<file path="config.mk">
export PLATFORM = asap7
export DESIGN_NAME = saxi_stall_fifo
export DESIGN_NICKNAME = d
export VERILOG_FILES = /design/src/rtl/saxi_stall_fifo.sv
export SDC_FILE = /design/constraint.sdc
export NUM_CORES = 1
export LEC_CHECK = 0
export BUFFER_PORTS_ARGS = -buffer_cell BUFx2_ASAP7_75t_R
export CAP_MARGIN = 20
export CORE_MARGIN = 1
export CORE_UTILIZATION = 45
export CORNER = TC
export CTS_CLUSTER_DIAMETER = 10
export CTS_CLUSTER_SIZE = 20
export DETAILED_ROUTE_END_ITERATION = 8
export PLACE_DENSITY = 0.76
export RECOVER_POWER = 25
export REMOVE_ABC_BUFFERS = 1
export SLEW_MARGIN = 20
export SYNTH_ARGS = -nofsm -noshare
export SYNTH_HDL_FRONTEND = slang
export SYNTH_SLANG_ARGS = --single-unit
</file>
<file path="constraint.sdc">
# times in ps, capacitances in fF
create_clock -name ACLK -period 330 [get_ports ACLK]
set_input_delay 66 -clock ACLK [delete_from_list [all_inputs] [get_ports ACLK]]
set_output_delay 66 -clock ACLK [all_outputs]
set_load 2 [all_outputs]
</file>
<file path="src/rtl/saxi_stall_fifo.sv">
// AXI4-Stream stage with a periodic input ready window
// feeding a first-word-fall-through FIFO.
module saxi_stall_fifo #(
  parameter int DATA_WIDTH = 32,
  parameter int DEPTH      = 8,
  parameter int IN_PERIOD  = 6
) (
  input  logic                     ACLK,
  input  logic                     ARESETn,
  input  logic                     TVALID_IN,
  output logic                     TREADY_IN,
  input  logic [DATA_WIDTH-1:0]    TDATA_IN,
  input  logic                     TLAST_IN,
  output logic                     TVALID_OUT,
  input  logic                     TREADY_OUT,
  output logic [DATA_WIDTH-1:0]    TDATA_OUT,
  output logic                     TLAST_OUT,
  output logic [$clog2(DEPTH):0]   COUNT
);

  localparam int AW = $clog2(DEPTH);
  localparam int CW = $clog2(IN_PERIOD) + 1;
  localparam logic [CW-1:0] CNT_LAST = CW'(IN_PERIOD - 1);

  logic [CW-1:0]       cnt;
  logic                run_ready;
  logic [AW:0]         wr_ptr;
  logic [AW:0]         rd_ptr;
  logic [DATA_WIDTH:0] mem [DEPTH];
  logic                empty;
  logic                full;
  logic                push;
  logic                pop;

  // free-running window generator, blind to traffic
  always_ff @(posedge ACLK or negedge ARESETn) begin
    if (!ARESETn) begin
      cnt       <= '0;
      run_ready <= 1'b0;
    end else if (cnt == CNT_LAST) begin
      cnt       <= '0;
      run_ready <= 1'b1;
    end else begin
      cnt       <= cnt + CW'(1);
      run_ready <= 1'b0;
    end
  end

  assign empty = (wr_ptr == rd_ptr);
  assign full  = (wr_ptr[AW-1:0] == rd_ptr[AW-1:0]) &&
                 (wr_ptr[AW] != rd_ptr[AW]);

  assign TREADY_IN  = run_ready && !full;
  assign TVALID_OUT = !empty;
  assign push       = TVALID_IN && TREADY_IN;
  assign pop        = TVALID_OUT && TREADY_OUT;
  assign COUNT      = wr_ptr - rd_ptr;

  always_ff @(posedge ACLK or negedge ARESETn) begin
    if (!ARESETn) begin
      wr_ptr <= '0;
      rd_ptr <= '0;
    end else begin
      if (push) wr_ptr <= wr_ptr + (AW+1)'(1);
      if (pop)  rd_ptr <= rd_ptr + (AW+1)'(1);
    end
  end

  // storage is deliberately left unreset
  always_ff @(posedge ACLK) begin
    if (push) mem[wr_ptr[AW-1:0]] <= {TLAST_IN, TDATA_IN};
  end

  assign {TLAST_OUT, TDATA_OUT} = mem[rd_ptr[AW-1:0]];

endmodule

</file>
==> flow_summary.ini, run 1 <==
[sta]
worst_pin_slew_ps = 114
worst_slack_ps = -119
hold_violations = 0
grt_setup_unrepaired = true
clock_skew_ps = 6.72
maxSlewHeadroom = 0.644
finalSetupViolations = 307
min_period_over_period = 1.36
period_minus_slack_ps = 449
timing.fmax_mhz = 2230
slew_viol_final = 0

[floorplanning]
rows = 77
die_h_um = 23.0
die_x_um = 23.0
dieArea_um2 = 529
io_pins = 76
coreArea_um2 = 436
initial_core_util = 0.456

[worst_hold_path]
min_from = TDATA_IN[27]
min_path_type = input pin to flip-flop

[synthesis]
synthFlopType = DFFHQNx1
synth.area.top_cells = DFFHQNx1 (39%), AO21x2 (7.7%), AND3x1 (7.4%)
syn-cell-area_um2 = 199
synth_cells = 1641
yosys.area.top_type_share = 0.388
ys_seq_area_frac = 0.412
ys_ff_latch = 277
synth_warnings = 1
synth.avg_cell_area_um2 = 0.121
ys_types = 32
synth_area_leader_cell = DFFHQNx1
async_flop_share = 0.0469

[clock_network]
clkSinkCount = 277
clkTransAtPathRegs_ps = 25
cts_tree = done
numCtsBuffers = 17
htree_levels = 1
clock_latency_ps = 96
cts_buffer_depth = 3
clockRootBuffer = BUFx4

[route]
drt-pass1-iter-count = 4
vias = 15384
drt-total-wl_um = 5180
routedWlPerCell_um = 2.67
drc = 0
drtIter0Drc = 369
viasPerCell = 7.94
postRouteAntennaNets = 0

[place]
routabilityCongestion = 0.564
io_buffers = 75
dp_hpwl_um = 2710
place_ws_ps = -4.84
place_area_um2 = 206
dp_cells = 1817

[global_route]
grt_pass1_vias = 13275
grt_pass1_wl_um = 7090
grt_max_degree = 70
overflow = 0
grt_util_all_layers = 0.103

[final_layout]
final_area_um2 = 232
final_nets = 1820
syn2layout_area_growth_pct = 16.7
drive_above_1_share = 0.390
n_antenna_cell = 0
fin_cells = 1937

[flow_run]
drv_cap = 0

[status]
status = complete, but fails checks
violations = setup timing

[worst_setup_path]
critPathCaptureType = output pin
r2r_setup_slack_ps = -72
worstPathArrival_ps = 383
critPathKind = flip-flop to output pin
startpoint = rd_ptr[1]$_DFFE_PN0P_
start_kind = flip-flop
required_ps = 264
r2r-start = rd_ptr[0]$_DFFE_PN0P_
cp_max_fo = 45

[pwr]
power.leakage_nw = 244
max-vdd-ir-drop_mv = 7.58
p_total_mw = 5.66
p_per_area_nw_per_um2 = 24400
## metal layers
metal,vias up,track usage,wire length [µm]
M7,-,0,0
M6,0,0,0
M5,0,0.0162,120
M4,111,0.0172,676
M3,1214,0.217,2620
M2,8391,0.248,1770
M1,5668,-,-
## cell usage after synthesis, types with 2 or more instances
master	n
AND4x1	4
BUFx4f	3
AND3x1	169
NOR2x1	40
AO21x2	149
XOR2x2	3
AO21x1	84
INVx1	276
OA21x2	133
NAND2x1	100
FAx1	2
AND5x2	2
OA211x2	99
XNOR2x2	13
BUFx3	19
BUFx2	95
OR3x1	133
OR5x1	3
AND4x2	3
DFFHQNx1	264
BUFx6f	20
NAND2x2	5
DFFASRHQNx1	13
## worst max-delay path: stages (launching register included)
cell	delay, ps
DFFASRHQNx1	68
BUFx3	27
BUFx10	26
OA211x2	64
OR3x1	34
OA21x2	23
BUFx6f	18
## stage by stage
step | setup TNS (ps) | util | hold WS, ps
2_1_floorplan | -354991 | - | 44.8
3_3_place_gp | -13.6 | 0.472 | 56.4
3_5_place_dp | -83.4 | 0.472 | 57.7
4_1_cts | -5880 | 0.505 | 1.51
5_1_grt | -16765 | 0.532 | 0.897
6_report | -15804 | 0.532 | 4.25
## path summary, 6_finish.rpt
path,end,depth (start not counted)
max,TLAST_OUT,6
min,mem[1][27]$_DFFE_PP_,2
max reg2reg,mem[0][18]$_DFFE_PP_,14
min reg2reg,cnt[0]$_DFF_PN0_,0
max in group asynchronous,run_ready$_DFF_PN0_,4
min in group asynchronous,wr_ptr[3]$_DFFE_PN0P_,4
## state kept, by name, indices dropped and copies added, names as in the netlist
| name | count |
|---|---|
| rd_ptr | 4 |
| cnt | 4 |
| wr_ptr | 4 |
| run_ready | 1 |
| mem | 264 |
## layout by cell type (no fill, tap or decap), drive strengths merged
cell type and n:
NOR2 40, AND4 7, TIEHI 13, AND2 1, XNOR2 14, OA21 133
BUF 267, OR4 2, DFFHQN 264, AND5 2, OA211 99, NAND2 105
DFFASRHQN 13, AND3 169, AOI21 1, INV 279, OR5 3, FA 2
AO21 233, OR3 133, XOR2 3
## logic make-up (layout without fill, tap and decap cells)
| group | Yosys count | after routing | synth area share |
|---|---|---|---|
| adders and majority gates | 2 | 2 | 0.00206 |
| xor gates and xnor gates | 17 | 17 | 0.0138 |
| DFF | 277 | 277 | 0.412 |
| and+or+nand+nor | 462 | 462 | 0.208 |
| buffers and inverters | 416 | 546 | 0.123 |
| other | 1 | 13 | 0.000220 |
| AOI/OAI and AO/OA | 466 | 466 | 0.241 |
## layout make-up
cell class                 instances  area (µm²)
inverter                         278        12.3
multi-input combinational        947        93.2
sequential                       277        81.9
fill                            1981         204
tie                               13       0.569
clock buffer                      20        3.02
clock inverter                     1      0.0729
tap                              154        4.49
timing repair buffer             247        36.3
## timing repair
item / CTS / global route
gates cloned: 24 / 40
setup endpoints to repair: 77 / 250
hold buffers: 3 / 1
pin swaps: 129 / 100
endpoints found under the hold margin: 14 / 4
resized for setup: 157 / 152
setup buffers: 11 / 27
## report_power, final
| group | switching, mW | internal [mW] |
|---|---|---|
| clock network | 0.307 | 0.175 |
| logic | 1.42 | 1.83 |
| registers | 0.207 | 1.72 |
| total | 1.93 | 3.72 |
Note: power is estimated with default switching activity, not from simulation.
==> run 2: changes to the inputs <==
Settings changed: MAX_ROUTING_LAYER set to M5, PLACE_DENSITY 0.76 to 0.74.
Clock period 330 ps to 560 ps, I/O delays scaled along.
==> run 2 against run 1 <==
- the flow finishes with violations (slew limit)
- sequential power is 41% lower
- sequential share of layout area is 5.0 points higher
- cell area is 12% lower
- clock skew is 0.12 ps higher
- power is 50% lower
- wire length is 18% lower
- sequential cell count stayed put
- setup slack better by 130 ps
- final cell count is 7.7% lower
- critical endpoint is now TDATA_OUT[0]
==> flow_summary.ini, run 2 (synthesis gave the netlist of run 1 again) <==
[status]
status = complete, but fails checks
violations = slew limit

[sta]
hold_violations = 0
period_minus_slack_ps = 553
maxSlewHeadroom = -0.216
finalSetupTns_ps = 0
min_period_over_period = 0.987
finalSetupViolations = 0
worst_pin_slew_ps = 389
slew_viol_final = 102
timing.fmax_mhz = 1810
clock_skew_ps = 6.84
grt_setup_unrepaired = false

[worst_setup_path]
required_ps = 448
cp_max_fo = 74
critPathKind = flip-flop to output pin
critPathCaptureType = output pin
worstPathArrival_ps = 441
rr_worst_depth = 7
start_kind = flip-flop

[route]
drt-pass1-iter-count = 4
vias = 13822
viasPerCell = 7.73
postRouteAntennaNets = 0
drt-total-wl_um = 4240
drtIter0Drc = 331
drc = 0
routedWlPerCell_um = 2.37

[final_layout]
most-common-layout-cells = INVx1 (275), DFFHQNx1 (264), AND3x1 (169)
fill_cells = 2215
n_antenna_cell = 0
largest_reg_flops = 264
syn2layout_area_growth_pct = 2.27
final_common_cell = INVx1
drive_above_1_share = 0.324
final_nets = 1670

[clock_network]
clock_latency_ps = 97
clkSinkCount = 277
post_cts.repair.setup_buffers = 0
htree_levels = 1
clkTransAtPathRegs_ps = 24
numCtsBuffers = 18
cts_buffer_depth = 3
clockRootBuffer = BUFx4
cts_tree = done

[floorplanning]
die_x_um = 23.0
rows = 77
coreArea_um2 = 436
die_h_um = 23.0
dieArea_um2 = 529
io_pins = 76
initial_core_util = 0.456

[pwr]
p_total_mw = 2.84
p_per_area_nw_per_um2 = 14000
max-vdd-ir-drop_mv = 4.26
power.leakage_nw = 177

[place]
dp_hpwl_um = 2350
io_buffers = 75
routabilityCongestion = 0.575

[global_route]
grt_util_all_layers = 0.122
grt_pass1_vias = 12378
grt_pass1_wl_um = 6520
grt_max_degree = 102
overflow = 0

[worst_hold_path]
min_path_type = input pin to async pin

[flow_run]
drv_cap = 0
## run 2: changes by cell type in the layout (fill, tap and decap cells not counted), moves of 3 or more
cell / previous run / this run
BUFx6f: 76 / 1
BUFx12f: 57 / 1
BUFx3: 43 / 15
BUFx2: 56 / 77
BUFx4f: 14 / 1
NAND2x1: 89 / 101
NAND2x2: 16 / 4
NOR2x1: 37 / 40
NOR2x2: 3 / 0
## run 2: stage by stage
step                area, µm²  hold slack (ps)  setup slack [ps]  utilization  std cells
floorplan                 187             54.5             -1051            -       1515
global placement          199             56.7               128        0.457       1765
detailed placement        199             57.5               125        0.457       1765
CTS                       203             12.8              17.3        0.466       1788
global route              203             8.34             0.254        0.466       1788
finish                    203             15.1              7.03        0.466       1788
## run 2: area by class of cell
| type | count | area (µm²) | area share |
|---|---|---|---|
| well taps | 154 | 4.49 | 0.0221 |
| inverters | 278 | 12.2 | 0.0602 |
| flip-flops and latches | 277 | 81.9 | 0.403 |
| clock buffers | 21 | 3.30 | 0.0162 |
| tie cells | 13 | 0.569 | 0.00280 |
| clock inverters | 2 | 0.481 | 0.00237 |
| repair buffers | 96 | 7.87 | 0.0388 |
| multi-input cells | 947 | 92.3 | 0.454 |
## run 2: final timing paths
check	start	end	slack, ps
worst max register to register	rd_ptr[2]$_DFFE_PN0P_	mem[4][21]$_DFFE_PP_	23
min in group ACLK	TREADY_OUT	rd_ptr[0]$_DFFE_PN0P_	41
max in group asynchronous	ARESETn	run_ready$_DFF_PN0_	521
worst min-delay path	ARESETn	wr_ptr[0]$_DFFE_PN0P_	15
worst min register to register	cnt[0]$_DFF_PN0_	cnt[0]$_DFF_PN0_	61
worst max-delay path	rd_ptr[0]$_DFFE_PN0P_	TDATA_OUT[0]	7
## run 2: timing repair
| action | 4_1_cts | 5_1_grt |
|---|---|---|
| endpoints found under the setup margin | 0 | 11 |
| hold buffers | 0 | 0 |
| gates resized for setup | 0 | 4 |
## run 2: metal layers
metal	global-route usage	share of wire	wire length (µm)
M2	0.231	0.40	1690
M7	-	0	0
M3	0.190	0.48	2050
M4	0.0226	0.099	419
M6	-	0	0
M5	0.0126	0.019	81
## run 2: report_power, final
part,internal [mW],total (mW),switching (mW)
Sequential,1.01,1.14,0.126
Clock,0.116,0.303,0.187
Combinational,0.713,1.40,0.687
Total,1.84,2.84,0.999
## run 2: critical path, cell delays in order, from the launching register on
cell	delay, ps
DFFASRHQNx1	77
BUFx10	45
BUFx10	58
OA211x2	50
OR3x1	30
OA21x2	18
BUFx2	22
